This design was run with a modified .lib file in place of the original IHP SG13G2 PDK's. Gate delays, capacitances and power were changed (see the excerpt below), so these are not the results of the original IHP SG13G2. The PDK's .lef, .gds and wire RC files are unchanged.

**config.mk**
```make
export PLATFORM = ihp-sg13g2
export DESIGN_NAME = branch_predict_unit
export DESIGN_NICKNAME = d
export VERILOG_FILES = /design/src/rtl/branch_predict_unit.sv
export SDC_FILE = /design/constraint.sdc
export NUM_CORES = 1
export LEC_CHECK = 0
export ABC_AREA = 1
export BUFFER_PORTS_ARGS = -buffer_cell sg13g2_buf_2
export CORE_MARGIN = 20
export CORE_UTILIZATION = 45
export DETAILED_ROUTE_END_ITERATION = 8
export GPL_TIMING_DRIVEN = 0
export LIB_FILES = /design/modified/sg13g2_stdcell_typ_1p20V_25C.lib
export PLACE_DENSITY_LB_ADDON = 0.15
export SLEW_MARGIN = 20
export SYNTH_ARGS = -nofsm -noshare
export SYNTH_HDL_FRONTEND = slang
export SYNTH_SLANG_ARGS = --single-unit
```
**constraint.sdc**
```tcl
create_clock -name clk -period 2.75 [get_ports clk]
set_clock_uncertainty 0.05 [all_clocks]
set_input_delay 0.1375 -clock clk [delete_from_list [all_inputs] [get_ports clk]]
set_output_delay 0.1375 -clock clk [all_outputs]
set_load 0.005 [all_outputs]
```
**src/rtl/branch_predict_unit.sv**
```systemverilog
// Branch predictor: one-cycle BTB lookup with 2-bit saturating counters, plus
// registered branch resolution that raises a flush and trains the BTB.
module branch_predict_unit #(
    parameter int PC_W    = 19,
    parameter int OFF_W   = 15,
    parameter int ENTRIES = 16
) (
    input  logic             clk,
    input  logic             rst_n,
    input  logic             fetch_valid,
    input  logic [PC_W-1:0]  fetch_pc,
    output logic             pred_valid,
    output logic             pred_taken,
    output logic [PC_W-1:0]  pred_target,
    input  logic             resolve_valid,
    input  logic [4:0]       opcode,
    input  logic             zero_flag,
    input  logic             overflow_a,
    input  logic             overflow_s,
    input  logic [PC_W-1:0]  resolve_pc,
    input  logic [OFF_W-1:0] offset,
    input  logic             resolve_pred_taken,
    input  logic [PC_W-1:0]  resolve_pred_target,
    output logic             branch_taken,
    output logic [PC_W-1:0]  target_address,
    output logic             mispredict,
    output logic [PC_W-1:0]  flush_pc
);
    localparam int IDX_W = $clog2(ENTRIES);
    localparam int TAG_W = PC_W - IDX_W;

    localparam logic [4:0] OP_JMP = 5'b01010;
    localparam logic [4:0] OP_BEQ = 5'b01011;
    localparam logic [4:0] OP_BOV = 5'b01100;

    logic [ENTRIES-1:0] valid_q;
    logic [TAG_W-1:0]   tag_q [ENTRIES];
    logic [1:0]         ctr_q [ENTRIES];
    logic [PC_W-1:0]    tgt_q [ENTRIES];

    logic            pred_valid_q, pred_taken_q;
    logic [PC_W-1:0] pred_target_q;
    logic            branch_taken_q, mispredict_q;
    logic [PC_W-1:0] target_address_q, flush_pc_q;

    logic [IDX_W-1:0] f_idx;
    logic [TAG_W-1:0] f_tag;
    logic             f_hit;
    logic             pred_taken_d;
    logic [PC_W-1:0]  pred_target_d;

    logic [IDX_W-1:0] r_idx;
    logic [TAG_W-1:0] r_tag;
    logic             r_hit;
    logic             is_branch;
    logic             act_taken;
    logic [PC_W-1:0]  off_ext;
    logic [PC_W-1:0]  br_target;
    logic [PC_W-1:0]  fall_through;
    logic             upd_en;
    logic [1:0]       ctr_d;
    logic [PC_W-1:0]  tgt_d;

    logic            branch_taken_d, mispredict_d;
    logic [PC_W-1:0] target_address_d, flush_pc_d;

    // Lookup reads the pre-update BTB contents, giving read-before-write
    // when a fetch and a resolve hit the same index in one cycle.
    assign f_idx         = fetch_pc[IDX_W-1:0];
    assign f_tag         = fetch_pc[PC_W-1:IDX_W];
    assign f_hit         = valid_q[f_idx] && (tag_q[f_idx] == f_tag);
    assign pred_taken_d  = fetch_valid && f_hit && ctr_q[f_idx][1];
    assign pred_target_d = pred_taken_d ? tgt_q[f_idx] : fetch_pc + PC_W'(1);

    assign r_idx        = resolve_pc[IDX_W-1:0];
    assign r_tag        = resolve_pc[PC_W-1:IDX_W];
    assign r_hit        = valid_q[r_idx] && (tag_q[r_idx] == r_tag);
    assign off_ext      = PC_W'($signed(offset));
    assign br_target    = resolve_pc + off_ext;
    assign fall_through = resolve_pc + PC_W'(1);

    always_comb begin
        is_branch = 1'b1;
        act_taken = 1'b0;
        case (opcode)
            OP_JMP:  act_taken = 1'b1;
            OP_BEQ:  act_taken = zero_flag;
            OP_BOV:  act_taken = overflow_a | overflow_s;
            default: is_branch = 1'b0;
        endcase
    end

    // A miss that is not taken leaves the BTB untouched.
    assign upd_en = resolve_valid && is_branch && (r_hit || act_taken);

    always_comb begin
        ctr_d = ctr_q[r_idx];
        tgt_d = tgt_q[r_idx];
        if (!r_hit) begin
            ctr_d = 2'd2;
            tgt_d = br_target;
        end else if (act_taken) begin
            if (ctr_q[r_idx] != 2'd3) begin
                ctr_d = ctr_q[r_idx] + 2'd1;
            end
            tgt_d = br_target;
        end else if (ctr_q[r_idx] != 2'd0) begin
            ctr_d = ctr_q[r_idx] - 2'd1;
        end
    end

    always_comb begin
        branch_taken_d   = resolve_valid && is_branch && act_taken;
        mispredict_d     = 1'b0;
        target_address_d = target_address_q;
        flush_pc_d       = flush_pc_q;
        if (resolve_valid) begin
            target_address_d = br_target;
            flush_pc_d       = act_taken ? br_target : fall_through;
            if (is_branch) begin
                mispredict_d = (act_taken != resolve_pred_taken) ||
                               (act_taken && resolve_pred_taken &&
                                (br_target != resolve_pred_target));
            end else begin
                mispredict_d = resolve_pred_taken;
            end
        end
    end

    always_ff @(posedge clk or negedge rst_n) begin
        if (!rst_n) begin
            for (int i = 0; i < ENTRIES; i++) begin
                valid_q[i] <= 1'b0;
                tag_q[i]   <= '0;
                ctr_q[i]   <= 2'd1;
                tgt_q[i]   <= '0;
            end
        end else if (upd_en) begin
            valid_q[r_idx] <= 1'b1;
            tag_q[r_idx]   <= r_tag;
            ctr_q[r_idx]   <= ctr_d;
            tgt_q[r_idx]   <= tgt_d;
        end
    end

    always_ff @(posedge clk or negedge rst_n) begin
        if (!rst_n) begin
            pred_valid_q     <= 1'b0;
            pred_taken_q     <= 1'b0;
            pred_target_q    <= '0;
            branch_taken_q   <= 1'b0;
            mispredict_q     <= 1'b0;
            target_address_q <= '0;
            flush_pc_q       <= '0;
        end else begin
            pred_valid_q     <= fetch_valid;
            pred_taken_q     <= pred_taken_d;
            pred_target_q    <= pred_target_d;
            branch_taken_q   <= branch_taken_d;
            mispredict_q     <= mispredict_d;
            target_address_q <= target_address_d;
            flush_pc_q       <= flush_pc_d;
        end
    end

    assign pred_valid     = pred_valid_q;
    assign pred_taken     = pred_taken_q;
    assign pred_target    = pred_target_q;
    assign branch_taken   = branch_taken_q;
    assign mispredict     = mispredict_q;
    assign target_address = target_address_q;
    assign flush_pc       = flush_pc_q;

endmodule

```
**ihp-sg13g2_excerpts/config.mk**
```make
# Some lines of ihp-sg13g2/config.mk
# The design's config.mk overrides what is set with ?=.
export DONT_USE_CELLS += \
sg13g2_lgcp_1 \
sg13g2_sighold \
sg13g2_slgcp_1 \
sg13g2_dfrbp_2
export MIN_ROUTING_LAYER    ?= Metal2
export MAX_ROUTING_LAYER    ?= Metal5
```
**ihp-sg13g2_excerpts/tech.lef**
```lef
# Some lines of ihp-sg13g2/lef/sg13g2_tech.lef
LAYER Metal2
  TYPE ROUTING ;
  DIRECTION VERTICAL ;
  PITCH 0.48 ;
  WIDTH 0.20 ;
END Metal2
LAYER Metal3
  TYPE ROUTING ;
  DIRECTION HORIZONTAL ;
  PITCH 0.42 ;
  WIDTH 0.20 ;
END Metal3
LAYER Metal4
  TYPE ROUTING ;
  DIRECTION VERTICAL ;
  PITCH 0.48 ;
  WIDTH 0.20 ;
END Metal4
LAYER Metal5
  TYPE ROUTING ;
  DIRECTION HORIZONTAL ;
  PITCH 0.42 ;
  WIDTH 0.20 ;
END Metal5
# Some lines of ihp-sg13g2/lef/sg13g2_stdcell.lef
SITE CoreSite
  CLASS CORE ;
  SIZE 0.48 BY 3.78 ;
END CoreSite
```
**ihp-sg13g2_excerpts/setRC.tcl**
```tcl
# Some lines of ihp-sg13g2/setRC.tcl
# kohm/um and pF/um, for estimates until the routed wires are extracted.
set_layer_rc -layer Metal2 -resistance 2.53519E-03 -capacitance 1.69121E-04
set_layer_rc -layer Metal3 -resistance 1.54329E-03 -capacitance 1.82832E-04
set_layer_rc -layer Metal4 -resistance 6.31424E-04 -capacitance 1.66454E-04
set_layer_rc -layer Metal5 -resistance 6.84051E-04 -capacitance 8.57431E-05
set_wire_rc -signal -resistance 2.07259E-03 -capacitance 1.73072E-04
set_wire_rc -clock -resistance 2.48603E-03 -capacitance 1.44812E-04
```
**ihp-sg13g2_excerpts/modified/cells.lib**
```liberty
/* Modified .lib (not the original IHP SG13G2 values) */
/* Excerpt of the modified library that the flow read. It holds, for a selection of cell families,
   the type with the most total area after synthesis of run 1. It also covers part of the worst
   setup path after synthesis of run 1. Some of that path's arcs have their delay table, with only
   the index points near the path's slews and loads. Of an arc's conditions, only those that set its
   delay on the path are kept. Further tables are examples, with their first few index points only.
   Other cells, attributes and tables are omitted. */
/* /design/modified/sg13g2_stdcell_typ_1p20V_25C.lib (modified) */
library (sg13g2_stdcell_typ_1p20V_25C) {
  delay_model : table_lookup;
  capacitive_load_unit (1,pf);
  leakage_power_unit : "1pW";
  time_unit : "1ns";
  voltage_unit : "1V";
  nom_voltage : 1.2;
  power_lut_template (POWER_7x7ds1) {
    variable_1 : input_transition_time;
    variable_2 : total_output_net_capacitance;
  }
  lu_table_template (TIMING_DELAY_7x7ds1) {
    variable_1 : input_net_transition;
    variable_2 : total_output_net_capacitance;
  }
  power_lut_template (passive_POWER_7x1ds1) {
    variable_1 : input_transition_time;
  }
  cell (sg13g2_a21oi_1) {
    area : 9.072;
    cell_leakage_power : 146.531;
    pin (Y) {
      direction : "output";
      function : "!((A1*A2)+B1)";
      internal_power () {
        related_pin : "B1";
        rise_power (POWER_7x7ds1) {
          index_1 ("0.0186, 0.0966");
          index_2 ("0.001, 0.0234, 0.039");
          values ( \
            "0.00275597, 0.00330585, 0.00325512", \
            "0.00268293, 0.00300001, 0.00305904" \
          );
        }
      }
    }
    pin (A1) {
      direction : "input";
      capacitance : 0.00268239;
    }
    pin (A2) {
      direction : "input";
      capacitance : 0.00271405;
    }
    pin (B1) {
      direction : "input";
      capacitance : 0.00256168;
    }
  }
  cell (sg13g2_a22oi_1) {
    area : 10.8486;
    pin (Y) {
      direction : "output";
      function : "!((A1*A2)+(B1*B2))";
      timing () {
        related_pin : "A1";
        timing_sense : negative_unate;
        timing_type : combinational;
        when : "(A2 * B1)";
        cell_rise (TIMING_DELAY_7x7ds1) {
          index_1 ("0.0186, 0.0966");
          index_2 ("0.001, 0.0234");
          values ( \
            "0.0432602, 0.14844", \
            "0.0656224, 0.175085" \
          );
        }
      }
    }
    pin (A1) {
      direction : "input";
      capacitance : 0.00276221;
    }
    pin (A2) {
      direction : "input";
      capacitance : 0.00275516;
    }
    pin (B1) {
      direction : "input";
      capacitance : 0.0027037;
    }
    pin (B2) {
      direction : "input";
      capacitance : 0.0026837;
    }
  }
  cell (sg13g2_and3_1) {
    area : 12.7008;
    cell_leakage_power : 359.322;
    pin (X) {
      direction : "output";
      function : "(A*B*C)";
      timing () {
        related_pin : "A";
        timing_sense : positive_unate;
        timing_type : combinational;
        cell_rise (TIMING_DELAY_7x7ds1) {
          index_1 ("0.0186, 0.0966, 0.174");
          index_2 ("0.001, 0.0234");
          values ( \
            "0.100688, 0.185369", \
            "0.136304, 0.221556", \
            "0.162231, 0.249202" \
          );
        }
      }
    }
    pin (A) {
      direction : "input";
      capacitance : 0.00225679;
    }
    pin (B) {
      direction : "input";
      capacitance : 0.00223782;
    }
    pin (C) {
      direction : "input";
      capacitance : 0.00224501;
    }
  }
  cell (sg13g2_buf_16) {
    area : 45.36;
    pin (X) {
      direction : "output";
      function : "A";
      timing () {
        related_pin : "A";
        timing_sense : positive_unate;
        timing_type : combinational;
        cell_fall (TIMING_DELAY_7x7ds1) {
          index_1 ("0.0186, 0.0966, 0.174");
          index_2 ("0.001, 0.3744");
          values ( \
            "0.0946844, 0.19434", \
            "0.150235, 0.251832", \
            "0.187119, 0.291778" \
          );
        }
      }
    }
    pin (A) {
      direction : "input";
      capacitance : 0.0139809;
    }
  }
  cell (sg13g2_buf_8) {
    area : 23.5872;
    cell_leakage_power : 1475.43;
    pin (X) {
      direction : "output";
      function : "A";
    }
    pin (A) {
      direction : "input";
      capacitance : 0.00702394;
    }
  }
  cell (sg13g2_dfrbpq_1) {
    area : 48.9888;
    cell_leakage_power : 1306.92;
    pin (Q) {
      direction : "output";
      function : "IQ";
      timing () {
        related_pin : "CLK";
        timing_sense : non_unate;
        timing_type : rising_edge;
        cell_rise (TIMING_DELAY_7x7ds1) {
          index_1 ("0.0186, 0.0966, 0.174");
          index_2 ("0.001, 0.0234, 0.039");
          values ( \
            "0.203206, 0.288023, 0.344334", \
            "0.252048, 0.337613, 0.394074", \
            "0.285418, 0.370825, 0.427272" \
          );
        }
      }
    }
    pin (CLK) {
      direction : "input";
      capacitance : 0.00227114;
      internal_power () {
        rise_power (passive_POWER_7x1ds1) {
          index_1 ("0.0186, 0.0966");
          values ( \
            "0.0150236, 0.0144983" \
          );
        }
      }
    }
    pin (D) {
      direction : "input";
      capacitance : 0.00116409;
    }
    pin (RESET_B) {
      direction : "input";
      capacitance : 0.00417106;
    }
    ff (IQ,IQN) {
      clear : "RESET_B'";
      clocked_on : "CLK";
      next_state : "D";
    }
  }
  cell (sg13g2_inv_1) {
    area : 5.4432;
    cell_leakage_power : 148.058;
    pin (Y) {
      direction : "output";
      function : "!(A)";
    }
    pin (A) {
      direction : "input";
      capacitance : 0.00240866;
    }
  }
  cell (sg13g2_inv_4) {
    area : 10.8864;
    pin (Y) {
      direction : "output";
      function : "!(A)";
      timing () {
        related_pin : "A";
        timing_sense : negative_unate;
        timing_type : combinational;
        cell_fall (TIMING_DELAY_7x7ds1) {
          index_1 ("0.0186, 0.0966, 0.174, 0.3294, 0.6408");
          index_2 ("0.001, 0.0936, 0.156");
          values ( \
            "0.0175658, 0.0778834, 0.115498", \
            "0.0345387, 0.127091, 0.168011", \
            "0.0431286, 0.163757, 0.212076", \
            "0.0538432, 0.218651, 0.280882", \
            "0.0683544, 0.299552, 0.383861" \
          );
        }
      }
    }
    pin (A) {
      direction : "input";
      capacitance : 0.00942572;
    }
  }
  cell (sg13g2_mux2_1) {
    area : 18.144;
    cell_leakage_power : 512.385;
    pin (X) {
      direction : "output";
      function : "(!S*A0)+(S*A1)";
      timing () {
        related_pin : "A0";
        timing_sense : positive_unate;
        timing_type : combinational;
        cell_rise (TIMING_DELAY_7x7ds1) {
          index_1 ("0.0186, 0.0966");
          index_2 ("0.001, 0.0234, 0.039");
          values ( \
            "0.0762072, 0.144328, 0.187146", \
            "0.110464, 0.178905, 0.221816" \
          );
        }
      }
    }
    pin (A0) {
      direction : "input";
      capacitance : 0.00250249;
    }
    pin (A1) {
      direction : "input";
      capacitance : 0.00259615;
    }
    pin (S) {
      direction : "input";
      capacitance : 0.00454528;
    }
  }
  cell (sg13g2_nand2_1) {
    area : 7.2576;
    cell_leakage_power : 219.363;
    pin (Y) {
      direction : "output";
      function : "!(A*B)";
    }
    pin (A) {
      direction : "input";
      capacitance : 0.00242418;
    }
    pin (B) {
      direction : "input";
      capacitance : 0.00250162;
    }
  }
  cell (sg13g2_nand2_2) {
    area : 10.8864;
    pin (Y) {
      direction : "output";
      function : "!(A*B)";
      timing () {
        related_pin : "A";
        timing_sense : negative_unate;
        timing_type : combinational;
        cell_rise (TIMING_DELAY_7x7ds1) {
          index_1 ("0.0186, 0.0966, 0.174");
          index_2 ("0.001, 0.0468");
          values ( \
            "0.0269871, 0.114435", \
            "0.0514429, 0.170745", \
            "0.0632594, 0.215111" \
          );
        }
      }
    }
    pin (A) {
      direction : "input";
      capacitance : 0.00469696;
    }
    pin (B) {
      direction : "input";
      capacitance : 0.00479903;
    }
  }
  cell (sg13g2_nand3_1) {
    area : 9.072;
    pin (Y) {
      direction : "output";
      function : "!(A*B*C)";
      timing () {
        related_pin : "A";
        timing_sense : negative_unate;
        timing_type : combinational;
        cell_fall (TIMING_DELAY_7x7ds1) {
          index_1 ("0.0186, 0.0966, 0.174");
          index_2 ("0.001, 0.0234, 0.039");
          values ( \
            "0.0579871, 0.237921, 0.360764", \
            "0.0916352, 0.286547, 0.41009", \
            "0.113036, 0.333074, 0.459062" \
          );
        }
      }
    }
    pin (A) {
      direction : "input";
      capacitance : 0.00241901;
    }
    pin (B) {
      direction : "input";
      capacitance : 0.00252797;
    }
    pin (C) {
      direction : "input";
      capacitance : 0.0025025;
    }
  }
  cell (sg13g2_nor2_1) {
    area : 7.2576;
    cell_leakage_power : 144.287;
    pin (Y) {
      direction : "output";
      function : "!(A+B)";
      internal_power () {
        related_pin : "B";
        rise_power (POWER_7x7ds1) {
          index_1 ("0.0186, 0.0966, 0.174");
          index_2 ("0.001, 0.0234");
          values ( \
            "0.00184645, 0.0021918", \
            "0.00177749, 0.00198243", \
            "0.00190487, 0.00196415" \
          );
        }
      }
    }
    pin (A) {
      direction : "input";
      capacitance : 0.00288865;
    }
    pin (B) {
      direction : "input";
      capacitance : 0.00277311;
    }
  }
  cell (sg13g2_nor4_2) {
    area : 21.7728;
    pin (Y) {
      direction : "output";
      function : "!(A+B+C+D)";
      timing () {
        related_pin : "A";
        timing_sense : negative_unate;
        timing_type : combinational;
        cell_rise (TIMING_DELAY_7x7ds1) {
          index_1 ("0.0186, 0.0966, 0.174");
          index_2 ("0.001, 0.0468, 0.078");
          values ( \
            "0.144565, 0.501948, 0.741642", \
            "0.177658, 0.535756, 0.776311", \
            "0.199308, 0.56115, 0.801978" \
          );
        }
      }
    }
    pin (A) {
      direction : "input";
      capacitance : 0.00547094;
    }
    pin (B) {
      direction : "input";
      capacitance : 0.0054313;
    }
    pin (C) {
      direction : "input";
      capacitance : 0.00538846;
    }
    pin (D) {
      direction : "input";
      capacitance : 0.00525727;
    }
  }
  cell (sg13g2_o21ai_1) {
    area : 9.072;
    cell_leakage_power : 250.747;
    pin (Y) {
      direction : "output";
      function : "!((A1+A2)*B1)";
      timing () {
        related_pin : "A1";
        timing_sense : negative_unate;
        timing_type : combinational;
        cell_rise (TIMING_DELAY_7x7ds1) {
          index_1 ("0.0186, 0.0966, 0.174");
          index_2 ("0.001, 0.0234, 0.039");
          values ( \
            "0.0601573, 0.201264, 0.297886", \
            "0.0858135, 0.230429, 0.327305", \
            "0.102496, 0.255389, 0.352619" \
          );
        }
      }
    }
    pin (A1) {
      direction : "input";
      capacitance : 0.0028321;
    }
    pin (A2) {
      direction : "input";
      capacitance : 0.0028061;
    }
    pin (B1) {
      direction : "input";
      capacitance : 0.00269609;
    }
  }
  cell (sg13g2_or4_1) {
    area : 14.5152;
    cell_leakage_power : 174.994;
    pin (X) {
      direction : "output";
      function : "(A+B+C+D)";
      timing () {
        related_pin : "A";
        timing_sense : positive_unate;
        timing_type : combinational;
        cell_fall (TIMING_DELAY_7x7ds1) {
          index_1 ("0.0186, 0.0966, 0.174");
          index_2 ("0.001, 0.0234, 0.039");
          values ( \
            "0.169556, 0.248696, 0.286063", \
            "0.193384, 0.272505, 0.310527", \
            "0.210573, 0.290264, 0.327965" \
          );
        }
      }
    }
    pin (A) {
      direction : "input";
      capacitance : 0.00266549;
    }
    pin (B) {
      direction : "input";
      capacitance : 0.00257206;
    }
    pin (C) {
      direction : "input";
      capacitance : 0.00253832;
    }
    pin (D) {
      direction : "input";
      capacitance : 0.00245376;
    }
  }
  cell (sg13g2_xnor2_1) {
    area : 14.5152;
    cell_leakage_power : 356.424;
    pin (Y) {
      direction : "output";
      function : "!(A^B)";
      timing () {
        related_pin : "A";
        timing_sense : non_unate;
        timing_type : combinational;
        cell_rise (TIMING_DELAY_7x7ds1) {
          index_1 ("0.0186, 0.0966");
          index_2 ("0.001, 0.0234, 0.039");
          values ( \
            "0.0592917, 0.203192, 0.301218", \
            "0.0893122, 0.238255, 0.336678" \
          );
        }
      }
    }
    pin (A) {
      direction : "input";
      capacitance : 0.00466609;
    }
    pin (B) {
      direction : "input";
      capacitance : 0.0042233;
    }
  }
}
```
Results with the modified .lib:
# The excerpt's cells in the synthesized netlist of run 1
# cell n total_area_um2
set synth_cells_by_type {}
lappend synth_cells_by_type {dfrbpq_1 653 31989.7}
lappend synth_cells_by_type {a21oi_1 788 7148.7}
lappend synth_cells_by_type {nor2_1 671 4869.8}
lappend synth_cells_by_type {a22oi_1 440 4773.4}
lappend synth_cells_by_type {buf_8 117 2759.7}
lappend synth_cells_by_type {o21ai_1 257 2331.5}
lappend synth_cells_by_type {inv_1 423 2302.5}
lappend synth_cells_by_type {nand2_1 296 2148.2}
lappend synth_cells_by_type {xnor2_1 52 754.8}
lappend synth_cells_by_type {nand3_1 79 716.7}
lappend synth_cells_by_type {mux2_1 28 508.0}
lappend synth_cells_by_type {buf_16 6 272.2}
lappend synth_cells_by_type {or4_1 16 232.2}
lappend synth_cells_by_type {nand2_2 15 163.3}
lappend synth_cells_by_type {and3_1 9 114.3}
lappend synth_cells_by_type {inv_4 5 54.4}
lappend synth_cells_by_type {nor4_2 2 43.5}
lappend synth_cells_by_type {{types not in the excerpt (20)} 594 6227.0}
lappend synth_cells_by_type {{all cells} 4451 67410.1}

# Cell delays on the worst setup path before layout of run 1
# OpenSTA, ideal clock, no wires.
dict set report synth_launch {
  path_type {input to register}
  port_arrival_ns 0.1375
}
# cell arc edge_in_out in_slew_ns load_cap_pF arc_delay_ns
set synth_arcs {}
lappend synth_arcs {buf_8 A->X fall->fall 0.0000 0.0244 0.0936}
lappend synth_arcs {nand2_2 B->Y fall->rise 0.0362 0.0071 0.0521}
lappend synth_arcs {buf_8 A->X rise->rise 0.0411 0.0334 0.1192}
lappend synth_arcs {inv_4 A->Y rise->fall 0.0465 0.0138 0.0335}
lappend synth_arcs {buf_16 A->X fall->fall 0.0231 0.0414 0.1087}
lappend synth_arcs {buf_16 A->X fall->fall 0.0358 0.0388 0.1170}
lappend synth_arcs {buf_16 A->X fall->fall 0.0357 0.0278 0.1140}
lappend synth_arcs {a22oi_1 A1->Y fall->rise 0.0327 0.0027 0.0551}
lappend synth_arcs {a21oi_1 A1->Y rise->fall 0.0519 0.0026 0.0474}
lappend synth_arcs {or4_1 A->X fall->fall 0.0338 0.0088 0.2019}
lappend synth_arcs {a22oi_1 A1->Y fall->rise 0.0553 0.0024 0.0607}
lappend synth_arcs {nand3_1 A->Y rise->fall 0.0547 0.0055 0.1114}
lappend synth_arcs {nor4_2 A->Y fall->rise 0.0994 0.0049 0.2090}
lappend synth_arcs {nand3_1 A->Y rise->fall 0.1498 0.0046 0.1406}
lappend synth_arcs {nand2_2 A->Y fall->rise 0.1109 0.0168 0.0969}
lappend synth_arcs {inv_4 A->Y rise->fall 0.0792 0.0164 0.0450}
lappend synth_arcs {buf_16 A->X fall->fall 0.0311 0.0416 0.1145}
lappend synth_arcs {nor3_2 C->Y fall->rise 0.0362 0.0207 0.1838}
lappend synth_arcs {inv_4 A->Y rise->fall 0.2154 0.0345 0.0938}
lappend synth_arcs {buf_16 A->X fall->fall 0.0692 0.0423 0.1419}
lappend synth_arcs {buf_8 A->X fall->fall 0.0383 0.0246 0.1211}
lappend synth_arcs {a21o_1 A2->X fall->fall 0.0381 0.0012 0.0871}
dict set report synth_capture {
  arrival_ns 2.4860
  required_time_ns 2.5479
  slack_ns 0.0618
}

Results with the modified .lib:
==> results of run 1 <==
## cell families (layout without fill, tap and decap cells)
logic type	Yosys count	after routing	share of synthesized area
buffers and inverters	856	1890	0.1224
and+or+nand+nor	1245	1245	0.1462
muxes	28	28	0.007536
DFF	653	653	0.4746
AOI/OAI and AO/OA	1609	1609	0.2364
xor gates and xnor gates	60	60	0.01292
## layer usage
layer	routed length (µm)	share of wire
Metal2	106200	0.37
Metal3	132400	0.46
Metal4	37540	0.13
Metal5	11320	0.039
## sequential cells by signal, summed over array words and instances (netlist names)
name / flops
tag_q: 240
mispredict: 1
branch_taken: 1
valid_q: 16
pred_taken: 1
flush_pc: 19
target_address: 19
ctr_q: 32
pred_valid: 1
tgt_q: 304
pred_target: 19
## layout by cell type, fill, tap and decap left out, types with 225 or more instances in the layout
cell type,netlist,layout
dfrbpq_1,653,592
a21oi_1,788,571
buf_1,142,499
a22oi_1,440,440
nor2_1,671,414
buf_16,6,376
inv_1,423,372
nor2_2,28,285
o21ai_1,257,257
nand2_1,296,252
buf_2,78,239
a21oi_2,8,225
## per-stage QoR
step | setup WS (ns) | TNS, ns | power (mW)
3_3_place_gp | -9.195 | -6306.96 | 20.39
5_1_grt | -0.5678 | -227.93 | 30.16
4_1_cts | -0.3363 | -133.59 | 29.24
2_1_floorplan | 0.06184 | 0 | 18.86
3_5_place_dp | -3.355 | -1557.80 | 19.99
6_report | -0.5421 | -208.99 | 29.88
## path summary, 6_finish.rpt
check                              end  slack (ns)  cells past startpoint
max reg2reg                 tgt_q[179]       -0.47                     21
min                         mispredict        0.06                      8
min in group asynchronous    tgt_q[61]        0.64                      3
min reg2reg                flush_pc[2]        0.30                      2
max in group asynchronous   tag_q[205]        0.22                      7
max                         tgt_q[179]       -0.54                     25
## timing repair
action,4_1_cts,5_1_grt
pin swaps,48,113
endpoints found under the hold margin,58,2
endpoints found under the setup margin,616,617
setup buffers,93,219
resized for setup,820,1144
hold buffers,50,1
## layout make-up
class,count,area (µm²)
plain buffers,396,8669
flip-flops and latches,653,32100
inverters,443,2625
multi-input cells,2942,29580
clock buffers,114,5149
fillers,7013,53640
repair buffers,937,15940
## worst reg2reg max path, stage by stage (launching register included)
cell,delay (ns)
dfrbpq_1,0.31
a22oi_1,0.10
a21oi_1,0.09
or4_1,0.19
inv_2,0.04
nor2_1,0.05
inv_1,0.08
nand4_1,0.15
nor4_2,0.27
buf_8,0.21
nand3_1,0.12
nand2_2,0.12
inv_4,0.06
buf_16,0.11
buf_16,0.12
nor3_2,0.22
inv_4,0.11
buf_1,0.17
buf_8,0.15
buf_4,0.16
nor2_1,0.12
a21o_1,0.08
## power groups by stage
stage | logic [mW] | clock network, mW | registers (mW)
2_1_floorplan | 1.02 | 0 | 17.8
3_3_place_gp | 1.95 | 0 | 18.4
3_5_place_dp | 2.14 | 0 | 17.9
4_1_cts | 2.45 | 9.13 | 17.7
5_1_grt | 3.02 | 9.47 | 17.7
6_report | 2.94 | 9.27 | 17.7
==> metrics.txt, run 1 <==
# TYPE chip_impl_metric gauge
chip_impl_info{name="outcome",value="finished with violations"} 1
chip_impl_info{name="violations_in_the_final_reports",value="fanout limit, setup timing"} 1
chip_impl_metric{name="synthesis.yosys.warnings",unit=""} 1
chip_impl_metric{name="clock_sink_count",unit=""} 653
chip_impl_metric{name="wp_buf_inv",unit=""} 13
chip_impl_metric{name="post_synthesis_sequential_area_ratio",unit=""} 0.4746
chip_impl_info{name="criticalPathCategory",value="primary input to register"} 1
chip_impl_info{name="tritoncts_clock_tree",value="done"} 1
chip_impl_metric{name="synthesized_instance_count",unit=""} 4451
chip_impl_info{name="crit-reg2reg-launch",value="tag_q[103]"} 1
chip_impl_metric{name="antenna-diode-count",unit=""} 0
chip_impl_metric{name="tapCellCount",unit=""} 0
chip_impl_info{name="hold_start",value="resolve_pred_target[13]"} 1
chip_impl_metric{name="maxCapViolCount",unit=""} 0
chip_impl_metric{name="postSynthRegisterBits",unit=""} 653
chip_impl_info{name="post_synth_main_area_contributors",value="dfrbpq_1, a21oi_1, nor2_1, a22oi_1, buf_8"} 1
chip_impl_info{name="yosys.cell_count.top_type",value="a21oi_1"} 1
chip_impl_info{name="synthTopCellsByCount",value="a21oi_1, nor2_1, dfrbpq_1"} 1
chip_impl_metric{name="finalWorstSetupSlack",unit="ns"} -0.5421
chip_impl_metric{name="io_pins",unit=""} 146
chip_impl_metric{name="post-route-drc-count",unit=""} 0
chip_impl_metric{name="crit_fanout",unit=""} 8
chip_impl_metric{name="pins_over_their_fanout_limit",unit=""} 1
chip_impl_metric{name="final_design_area_no_fill",unit="µm²"} 94060
chip_impl_metric{name="combPwrFrac",unit=""} 0.098
chip_impl_info{name="worstSetupStartpoint",value="resolve_pc[0]"} 1
chip_impl_metric{name="powerDensity",unit="nW/µm²"} 317.7
chip_impl_metric{name="post_route_cells_drive_above_1_share",unit=""} 0.2957
chip_impl_metric{name="initial_core_util",unit=""} 0.4565
chip_impl_metric{name="layout_worst_path_cycle_share",unit=""} 1.197
chip_impl_metric{name="vdd_ir_drop_max",unit="mV"} 25.17
chip_impl_metric{name="place_hpwl",unit="µm"} 218000
chip_impl_metric{name="i_o_buffers",unit=""} 118
chip_impl_metric{name="power.internal",unit="mW"} 25.28
chip_impl_metric{name="synth.lib_cells_used.distinct",unit=""} 37
chip_impl_metric{name="syn-mean-instance-area",unit="µm²"} 15.15
chip_impl_metric{name="drtAntennaViolNets",unit=""} 0
chip_impl_metric{name="routed_wl",unit="µm"} 287400
chip_impl_info{name="timing.hold.worst.class",value="primary input to register"} 1
chip_impl_info{name="crit_path_top_delay_cell",value="buf_2"} 1
chip_impl_info{name="grt_setup_unrepaired",value="yes"} 1
chip_impl_metric{name="antenna_found_initial",unit=""} 1
chip_impl_metric{name="cts_htree_levels",unit=""} 4
chip_impl_metric{name="die_y",unit="µm"} 427.1
chip_impl_metric{name="net-switching-power",unit="mW"} 4.591
chip_impl_metric{name="via_count",unit=""} 42319
chip_impl_metric{name="drt_iter0_drc",unit=""} 5220
chip_impl_metric{name="cp_data_required_time",unit="ns"} 3.09
chip_impl_metric{name="rows",unit=""} 101
chip_impl_metric{name="die_w",unit="µm"} 427.1
chip_impl_metric{name="clk_transition_reported_paths",unit="ns"} 0.04
chip_impl_metric{name="grtUsagemetal2",unit=""} 0.3732
chip_impl_metric{name="gp_congestion",unit=""} 0.5701
chip_impl_metric{name="final_util",unit=""} 0.6368
chip_impl_metric{name="grt_util_metal4",unit=""} 0.03826
chip_impl_metric{name="final_setup_violation_count",unit=""} 606
chip_impl_info{name="critical-path-top-cell-by-count",value="buf_8"} 1
chip_impl_info{name="clk_root_buffer_cell",value="buf_16"} 1
chip_impl_metric{name="fmax",unit="GHz"} 0.3038
chip_impl_metric{name="switching_share",unit=""} 0.1536
chip_impl_metric{name="core",unit="µm²"} 147700
chip_impl_metric{name="cts_made_buffers",unit=""} 99
chip_impl_metric{name="drt-pass1-iter-count",unit=""} 5
chip_impl_info{name="layer_carrying_the_most_global_route_usage",value="Metal2"} 1
chip_impl_metric{name="die_area",unit="µm²"} 182400
chip_impl_metric{name="syn-num-nets",unit=""} 4536
chip_impl_metric{name="worst_slew_pin_slew",unit="ns"} 0.6360
chip_impl_metric{name="timing.critical_path.slowest_cell_delay",unit="ns"} 0.29
chip_impl_metric{name="synth_area",unit="µm²"} 67430
chip_impl_info{name="netlist.top_cell.by_area",value="dfrbpq_1"} 1
chip_impl_metric{name="grt_first_pass_wirelength",unit="µm"} 367300
chip_impl_metric{name="final.min_clock_period",unit="ns"} 3.292
chip_impl_metric{name="global_route.usage.metal3",unit=""} 0.3318
chip_impl_metric{name="global_route.usage.total",unit=""} 0.1892
chip_impl_metric{name="post_drt_via_cell_ratio",unit=""} 7.715
chip_impl_metric{name="avgRoutedWirePerCell",unit="µm"} 52.40
chip_impl_metric{name="synth_top_area_frac",unit=""} 0.4746
chip_impl_metric{name="finalHoldViolCount",unit=""} 0
chip_impl_metric{name="static-leakage-power",unit="nW"} 10030
chip_impl_metric{name="placed_cell_area",unit="µm²"} 71860
chip_impl_metric{name="grt_max_degree",unit=""} 17
chip_impl_metric{name="areaGrowthSynthToFinish",unit="%"} 39.51
chip_impl_metric{name="timing.hold.ws",unit="ns"} 0.06005
chip_impl_metric{name="layout.nets",unit=""} 5557
chip_impl_metric{name="finalMaxSlewViolations",unit=""} 0
chip_impl_metric{name="clkLatencyLatePin",unit="ns"} 0.54
chip_impl_info{name="path_delay_family",value="buffers and inverters"} 1
chip_impl_metric{name="power.clock.fraction",unit=""} 0.310
chip_impl_info{name="synth_top_flop_cell",value="dfrbpq_1"} 1
chip_impl_metric{name="number_of_global_route_vias_before_repair",unit=""} 38094
chip_impl_metric{name="seq_power_share",unit=""} 0.591
chip_impl_metric{name="cts_max_path_buffers",unit=""} 3
chip_impl_metric{name="final-instance-count-excl-fill",unit=""} 5485
chip_impl_info{name="timing.critical_path.to_type",value="register"} 1
chip_impl_metric{name="placed_cells",unit=""} 5032
chip_impl_info{name="critPathLaunchType",value="primary input"} 1
chip_impl_metric{name="worst-endpoint-arrival",unit="ns"} 3.63
chip_impl_metric{name="gr-total-overflow",unit=""} 0
chip_impl_metric{name="timing.slew.headroom",unit=""} 0.7464
Power figures use the tool's default switching activity.
==> inputs of run 2 (changes only) <==
Settings changed: SETUP_SLACK_MARGIN set to 0.5.
Clock period 2.75 ns to 3.5 ns, I/O delays scaled along.
Results with the modified .lib:
==> metrics.txt, run 2 (synthesis gave the netlist of run 1 again) <==
# TYPE chip_impl_metric gauge
chip_impl_info{name="outcome",value="finished with violations"} 1
chip_impl_info{name="violations_in_the_final_reports",value="fanout limit"} 1
chip_impl_info{name="timing.critical_path.to_type",value="register"} 1
chip_impl_info{name="timing.hold.worst.class",value="primary input to register"} 1
chip_impl_metric{name="finalMaxSlewViolations",unit=""} 0
chip_impl_metric{name="placed_cells",unit=""} 5032
chip_impl_info{name="path_delay_family",value="buffers and inverters"} 1
chip_impl_metric{name="clkLatencyLatePin",unit="ns"} 0.55
chip_impl_metric{name="number_of_global_route_vias_before_repair",unit=""} 38315
chip_impl_metric{name="reg2reg_setup_slack",unit="ns"} 0.25
chip_impl_metric{name="i_o_buffers",unit=""} 118
chip_impl_metric{name="wp_buf_inv",unit=""} 18
chip_impl_metric{name="fin_setup_tns",unit="ns"} 0
chip_impl_metric{name="via_count",unit=""} 41378
chip_impl_metric{name="grt_first_pass_wirelength",unit="µm"} 367400
chip_impl_metric{name="combPwrFrac",unit=""} 0.098
chip_impl_metric{name="min_delay_path_depth",unit=""} 4
chip_impl_metric{name="drtAntennaViolNets",unit=""} 0
chip_impl_metric{name="layout_worst_path_cycle_share",unit=""} 0.9872
chip_impl_info{name="criticalPathCategory",value="primary input to register"} 1
chip_impl_metric{name="clk_transition_reported_paths",unit="ns"} 0.04
chip_impl_info{name="grt_setup_unrepaired",value="yes"} 1
chip_impl_metric{name="largest_reg_flops",unit=""} 304
chip_impl_metric{name="timing.slew.headroom",unit=""} 0.7234
chip_impl_metric{name="finalWorstSetupSlack",unit="ns"} 0.04471
chip_impl_metric{name="pins_over_their_fanout_limit",unit=""} 1
chip_impl_metric{name="layout.nets",unit=""} 5462
chip_impl_metric{name="net-switching-power",unit="mW"} 3.576
chip_impl_metric{name="post_drt_via_cell_ratio",unit=""} 7.677
chip_impl_metric{name="routed_wl",unit="µm"} 280900
chip_impl_metric{name="final_setup_violation_count",unit=""} 0
chip_impl_metric{name="die_area",unit="µm²"} 182400
chip_impl_metric{name="drt-pass1-iter-count",unit=""} 5
chip_impl_metric{name="static-leakage-power",unit="nW"} 10350
chip_impl_metric{name="pre_cts_setup_slack",unit="ns"} -2.642
chip_impl_metric{name="final_util",unit=""} 0.6095
chip_impl_metric{name="die_w",unit="µm"} 427.1
chip_impl_metric{name="vdd_ir_drop_max",unit="mV"} 9.667
chip_impl_metric{name="power.internal",unit="mW"} 19.86
chip_impl_metric{name="antenna_found_initial",unit=""} 1
chip_impl_metric{name="worst-endpoint-arrival",unit="ns"} 3.80
chip_impl_metric{name="power.clock.fraction",unit=""} 0.311
chip_impl_info{name="mostFrequentLayoutCell",value="a21oi_1"} 1
chip_impl_info{name="crit_path_top_delay_cell",value="nor4_2"} 1
chip_impl_info{name="clk_root_buffer_cell",value="buf_16"} 1
chip_impl_metric{name="ff2ff_path_depth",unit=""} 22
chip_impl_metric{name="maxCapViolCount",unit=""} 0
chip_impl_metric{name="post-route-drc-count",unit=""} 0
chip_impl_metric{name="avgRoutedWirePerCell",unit="µm"} 52.11
chip_impl_metric{name="io_pins",unit=""} 146
chip_impl_metric{name="clock_sink_count",unit=""} 653
chip_impl_metric{name="tapCellCount",unit=""} 0
chip_impl_metric{name="final.min_clock_period",unit="ns"} 3.455
chip_impl_metric{name="cts_max_path_buffers",unit=""} 3
chip_impl_metric{name="seq_power_share",unit=""} 0.592
chip_impl_metric{name="switching_share",unit=""} 0.1525
chip_impl_metric{name="cts_made_buffers",unit=""} 99
chip_impl_metric{name="core",unit="µm²"} 147700
chip_impl_metric{name="grt_max_degree",unit=""} 17
chip_impl_info{name="biggestRegsByFlops",value="tgt_q: 304 flops, tag_q: 240 flops, ctr_q: 32 flops"} 1
chip_impl_metric{name="fmax",unit="GHz"} 0.2894
chip_impl_metric{name="areaGrowthSynthToFinish",unit="%"} 33.52
chip_impl_metric{name="die_y",unit="µm"} 427.1
chip_impl_info{name="critPathLaunchType",value="primary input"} 1
chip_impl_metric{name="final-instance-count-excl-fill",unit=""} 5390
chip_impl_info{name="largest_register",value="tgt_q"} 1
chip_impl_metric{name="antenna-diode-count",unit=""} 0
chip_impl_metric{name="timing.critical_path.slowest_cell_delay",unit="ns"} 0.22
chip_impl_metric{name="gp_congestion",unit=""} 0.5701
chip_impl_info{name="hold_end",value="flush_pc[18]"} 1
chip_impl_metric{name="cts_htree_levels",unit=""} 4
chip_impl_metric{name="crit_fanout",unit=""} 8
chip_impl_info{name="critical-path-top-cell-by-count",value="buf_16"} 1
chip_impl_metric{name="global_route.usage.total",unit=""} 0.1890
chip_impl_metric{name="drt_iter0_drc",unit=""} 5007
chip_impl_info{name="most-common-layout-cells",value="a21oi_1, dfrbpq_1, nor2_1, buf_1, a22oi_1"} 1
chip_impl_metric{name="powerDensity",unit="nW/µm²"} 260.4
chip_impl_metric{name="finalHoldViolCount",unit=""} 0
chip_impl_info{name="tritoncts_clock_tree",value="done"} 1
chip_impl_metric{name="place_hpwl",unit="µm"} 218000
chip_impl_metric{name="worst_slew_pin_slew",unit="ns"} 0.6934
chip_impl_info{name="hold_start",value="resolve_pc[18]"} 1
chip_impl_metric{name="rows",unit=""} 101
chip_impl_metric{name="cp_data_required_time",unit="ns"} 3.84
chip_impl_metric{name="gr-total-overflow",unit=""} 0
chip_impl_metric{name="initial_core_util",unit=""} 0.4565
chip_impl_metric{name="post_route_cells_drive_above_1_share",unit=""} 0.2434
chip_impl_info{name="crit-reg2reg-launch",value="tag_q[161]"} 1
chip_impl_info{name="rr_endpoint",value="tgt_q[130]"} 1
## run 2: cell type report
| type | count | area, µm² |
|---|---|---|
| Buffer | 413 | 8620 |
| Clock buffer | 114 | 5149 |
| Fill cell | 7380 | 57670 |
| Inverter | 443 | 2553 |
| Multi-Input combinational cell | 2942 | 28700 |
| Sequential cell | 653 | 32000 |
| Timing Repair Buffer | 825 | 13010 |
## run 2: worst max-delay path by stage
stage,startpoint,end,cells after the start
4_1_cts,resolve_pc[0],tag_q[148],29
2_1_floorplan,resolve_pc[1],tgt_q[177],22
5_1_grt,resolve_pc[1],tgt_q[130],30
3_5_place_dp,resolve_pc[1],tgt_q[175],27
3_3_place_gp,rst_n,tag_q[140],1
6_report,resolve_pc[1],tgt_q[130],30
## run 2: tightest hold or removal path: cells and delay by family
family                    cells  cell delay [ns]
AOI/OAI and AO/OA             2             0.12
buffers and inverters         1             0.20
xor gates and xnor gates      1             0.11
## run 2: timing repair
action,in CTS,in global routing
gates resized for setup,847,624
hold buffers,46,0
setup buffers,90,108
setup endpoints to repair,614,605
hold endpoints to repair,50,0
pin swaps,47,47
## run 2: per-layer routing
layer / wire length [µm] / share of wire / vias up / global-route usage
Metal1: - / - / 17626 / -
Metal2: 104600 / 0.37 / 19591 / 0.3704
Metal3: 130900 / 0.47 / 3486 / 0.3268
Metal4: 34500 / 0.12 / 675 / 0.04181
Metal5: 10950 / 0.039 / - / 0.02187
## run 2: through the flow
step                      area, µm²  hold slack (ns)  power, mW
after floorplan               67430           0.1669      14.82
after global placement        68500           0.2670      16.02
after detailed placement      71860           0.2653      15.71
after CTS                     83650          0.02145      23.00
after global routing          90030          0.02109      23.66
final                         90030          0.07580      23.45
## run 2: power groups by stage
stage                     combinational [mW]  clock, mW  sequential (mW)
after floorplan                        0.798          0             14.0
after global placement                  1.53          0             14.5
after detailed placement                1.68          0             14.0
after CTS                               1.96       7.17             13.9
after global routing                    2.35       7.43             13.9
final                                   2.29       7.28             13.9
==> inputs of run 3 (changes only) <==
Settings changed: ABC_AREA 1 to unset.
Results with the modified .lib:
==> metrics.txt, run 3 <==
# TYPE chip_impl_metric gauge
chip_impl_metric{name="powerDensity",unit="nW/µm²"} 264.1
chip_impl_metric{name="drtAntennaViolNets",unit=""} 0
chip_impl_info{name="critical-path-top-cell-by-count",value="buf_16"} 1
chip_impl_metric{name="clkLatencyLatePin",unit="ns"} 0.56
chip_impl_metric{name="synth_top_area_frac",unit=""} 0.4780
chip_impl_info{name="most-common-layout-cells",value="dfrbpq_1, o21ai_1, buf_1, mux4_1, buf_16"} 1
chip_impl_metric{name="crit_fanout",unit=""} 8
chip_impl_metric{name="drt-pass1-iter-count",unit=""} 5
chip_impl_metric{name="post_synthesis_sequential_area_ratio",unit=""} 0.4780
chip_impl_metric{name="post-route-drc-count",unit=""} 0
chip_impl_metric{name="final.min_clock_period",unit="ns"} 3.669
chip_impl_metric{name="net-switching-power",unit="mW"} 3.254
chip_impl_metric{name="synth_area",unit="µm²"} 66920
chip_impl_metric{name="combPwrFrac",unit=""} 0.089
chip_impl_info{name="yosys.cell_count.top_type",value="dfrbpq_1"} 1
chip_impl_metric{name="switching_share",unit=""} 0.1395
chip_impl_info{name="timing.critical_path.to_type",value="register"} 1
chip_impl_metric{name="finalHoldViolCount",unit=""} 0
chip_impl_metric{name="initial_core_util",unit=""} 0.4548
chip_impl_metric{name="areaGrowthSynthToFinish",unit="%"} 31.95
chip_impl_metric{name="maxCapViolCount",unit=""} 0
chip_impl_metric{name="die_y",unit="µm"} 425.6
chip_impl_metric{name="seq_power_share",unit=""} 0.598
chip_impl_metric{name="synthesized_instance_count",unit=""} 3029
chip_impl_metric{name="wp_buf_inv",unit=""} 8
chip_impl_metric{name="finalMaxSlewViolations",unit=""} 0
chip_impl_metric{name="grt_first_pass_wirelength",unit="µm"} 298100
chip_impl_metric{name="post_route_cells_drive_above_1_share",unit=""} 0.2476
chip_impl_info{name="post_synth_main_area_contributors",value="dfrbpq_1, mux4_1, mux2_1, o21ai_1, nand2_1"} 1
chip_impl_metric{name="worst-endpoint-arrival",unit="ns"} 4.01
chip_impl_metric{name="timing.slew.headroom",unit=""} 0.5872
chip_impl_info{name="biggestRegsByFlops",value="tgt_q: 304 flops, tag_q: 240 flops, ctr_q: 32 flops"} 1
chip_impl_info{name="tritoncts_clock_tree",value="done"} 1
chip_impl_metric{name="i_o_buffers",unit=""} 93
chip_impl_metric{name="avgRoutedWirePerCell",unit="µm"} 62.47
chip_impl_metric{name="number_of_global_route_vias_before_repair",unit=""} 29784
chip_impl_metric{name="rows",unit=""} 101
chip_impl_metric{name="static-leakage-power",unit="nW"} 10740
chip_impl_info{name="largest_register",value="tgt_q"} 1
chip_impl_info{name="timing.hold.worst.class",value="primary input to register"} 1
chip_impl_metric{name="pre_cts_setup_slack",unit="ns"} -2.348
chip_impl_metric{name="via_count",unit=""} 31940
chip_impl_info{name="crit_path_top_delay_cell",value="nor4_2"} 1
chip_impl_info{name="outcome",value="finished with violations"} 1
chip_impl_metric{name="drt_iter0_drc",unit=""} 3484
chip_impl_info{name="clk_root_buffer_cell",value="buf_16"} 1
chip_impl_metric{name="place_hpwl",unit="µm"} 174000
chip_impl_info{name="grt_setup_unrepaired",value="yes"} 1
chip_impl_metric{name="gr-total-overflow",unit=""} 0
chip_impl_metric{name="layout.nets",unit=""} 3896
chip_impl_metric{name="fmax",unit="GHz"} 0.2725
chip_impl_metric{name="power.internal",unit="mW"} 20.06
chip_impl_metric{name="cts_made_buffers",unit=""} 99
chip_impl_metric{name="pins_over_their_fanout_limit",unit=""} 1
chip_impl_metric{name="syn-mean-instance-area",unit="µm²"} 22.09
chip_impl_info{name="path_delay_family",value="buffers and inverters"} 1
chip_impl_info{name="mostFrequentLayoutCell",value="dfrbpq_1"} 1
chip_impl_metric{name="final_setup_violation_count",unit=""} 169
chip_impl_metric{name="core",unit="µm²"} 147200
chip_impl_metric{name="post_drt_via_cell_ratio",unit=""} 8.353
chip_impl_metric{name="gp_congestion",unit=""} 0.6084
chip_impl_metric{name="postSynthRegisterBits",unit=""} 653
chip_impl_metric{name="clock_sink_count",unit=""} 653
chip_impl_metric{name="worst_slew_pin_slew",unit="ns"} 1.035
chip_impl_metric{name="global_route.usage.total",unit=""} 0.1540
chip_impl_metric{name="layout_worst_path_cycle_share",unit=""} 1.048
chip_impl_info{name="criticalPathCategory",value="primary input to register"} 1
chip_impl_metric{name="ff2ff_path_depth",unit=""} 15
chip_impl_metric{name="cts_htree_levels",unit=""} 4
chip_impl_metric{name="largest_reg_flops",unit=""} 304
chip_impl_metric{name="synthesis.yosys.warnings",unit=""} 1
chip_impl_info{name="synthTopCellsByCount",value="dfrbpq_1, nand2_1, o21ai_1"} 1
chip_impl_info{name="netlist.top_cell.by_area",value="dfrbpq_1"} 1
chip_impl_info{name="worstPathCellList",value="buf_16 -> buf_8 -> buf_2 -> mux4_1 -> mux4_1 -> xnor2_1 -> nand4_1 -> nor4_2 -> buf_2 -> nor2_2 -> nor4_2 -> buf_1 -> nand2_2 -> buf_16 -> buf_16 -> buf_1 -> nand2_1 -> o21ai_1"} 1
chip_impl_metric{name="finalPower",unit="mW"} 23.32
chip_impl_metric{name="cp_data_required_time",unit="ns"} 3.84
chip_impl_metric{name="power.clock.fraction",unit=""} 0.313
chip_impl_metric{name="routed_wl",unit="µm"} 238900
chip_impl_metric{name="tapCellCount",unit=""} 0
chip_impl_metric{name="total_number_of_cells_along_the_worst_setup_path",unit=""} 18
chip_impl_metric{name="finalWorstSetupSlack",unit="ns"} -0.1695
chip_impl_metric{name="min_delay_path_depth",unit=""} 5
chip_impl_metric{name="io_pins",unit=""} 146
chip_impl_metric{name="grt_max_degree",unit=""} 17
chip_impl_metric{name="timing.critical_path.slowest_cell_delay",unit="ns"} 0.39
chip_impl_info{name="violations_in_the_final_reports",value="fanout limit, setup timing"} 1
chip_impl_metric{name="antenna-diode-count",unit=""} 0
chip_impl_metric{name="synth.lib_cells_used.distinct",unit=""} 34
chip_impl_info{name="synth_top_flop_cell",value="dfrbpq_1"} 1
chip_impl_metric{name="syn-num-nets",unit=""} 3114
chip_impl_metric{name="die_w",unit="µm"} 425.6
chip_impl_metric{name="clk_transition_reported_paths",unit="ns"} 0.04
chip_impl_metric{name="fillerInstances",unit=""} 6603
chip_impl_info{name="critPathLaunchType",value="primary input"} 1
chip_impl_metric{name="die_area",unit="µm²"} 181200
chip_impl_metric{name="vdd_ir_drop_max",unit="mV"} 5.860
chip_impl_metric{name="antenna_found_initial",unit=""} 1
chip_impl_metric{name="cts_max_path_buffers",unit=""} 3
## run 3: cell types whose count changed in the layout (fill, tap and decap cells not counted), moves of 172 or more
cell	delta
a22oi_1	-428
o21ai_1	+172
nor2_1	-439
mux2_1	+218
nor2_2	-187
inv_1	-370
mux4_1	+357
a21oi_1	-598
## run 3: final timing paths
check	from	end	slack, ns
worst max-delay path	resolve_pc[0]	tgt_q[210]	-0.17
worst min-delay path	resolve_pred_target[16]	mispredict	0.09
worst max register to register	tag_q[136]	tgt_q[210]	-0.13
worst min register to register	ctr_q[12]	ctr_q[12]	0.31
max in group asynchronous	rst_n	ctr_q[17]	0.97
min in group asynchronous	rst_n	tgt_q[290]	0.75
## run 3: cell type report
class	instances	area (µm²)	share of cell area
inverter	24	132.5	0.001500
timing repair buffer	681	12300	0.1393
sequential	653	32000	0.3624
multi-input combinational	1980	31440	0.3561
clock buffer	114	5149	0.05831
buffer	372	7283	0.08248
## run 3: metrics by stage
stage / util / hold WS [ns] / area [µm²] / cells / setup TNS [ns]
final: 0.6001 / 0.08653 / 88300 / 3824 / -8.685
after global routing: 0.6001 / -0.07667 / 88300 / 3824 / -20.08
after CTS: 0.5484 / 0.01748 / 80700 / 3691 / 0
after detailed placement: 0.4789 / 0.2969 / 70470 / 3494 / -1238.91
after global placement: 0.4605 / 0.2887 / 67770 / 3122 / -4826.65
after floorplan: - / 0.1669 / 66920 / 3029 / 0
## run 3: repair_timing
action	CTS	global route
pin swaps	27	67
hold endpoints to repair	20	0
hold buffers	27	0
resized for setup	574	699
setup buffers	56	133
endpoints found under the setup margin	617	613
## run 3: tightest hold or removal path, cell delays in order
cell,delay (ns)
buf_1,0.14
nand2b_1,0.08
a21o_1,0.08
a221oi_1,0.07
a21oi_1,0.07
## run 3: kinds of logic (layout without fill, tap and decap cells)
logic type	count (synthesis)	after routing	share of synthesized area
and+or+nand+nor	739	739	0.09069
DFF	653	653	0.4780
muxes	603	603	0.2700
AOI/OAI and AO/OA	525	525	0.07352
buffers and inverters	396	1191	0.06331
xor gates and xnor gates	113	113	0.02451
## run 3: per-layer routing
layer / wire length (µm) / up-vias / GRT usage
Metal1: - / 13527 / -
Metal2: 105500 / 15967 / 0.3346
Metal3: 108500 / 2294 / 0.2653
Metal4: 22280 / 152 / 0.01637
Metal5: 2621 / - / 0.006001
## run 3: power groups by stage
stage	registers, mW	clock network (mW)	logic [mW]
5_1_grt	13.9	7.47	2.14
3_5_place_dp	14.1	0	1.87
4_1_cts	13.9	7.14	1.94
2_1_floorplan	14.1	0	1.16
3_3_place_gp	14.5	0	1.73
6_report	13.9	7.31	2.07
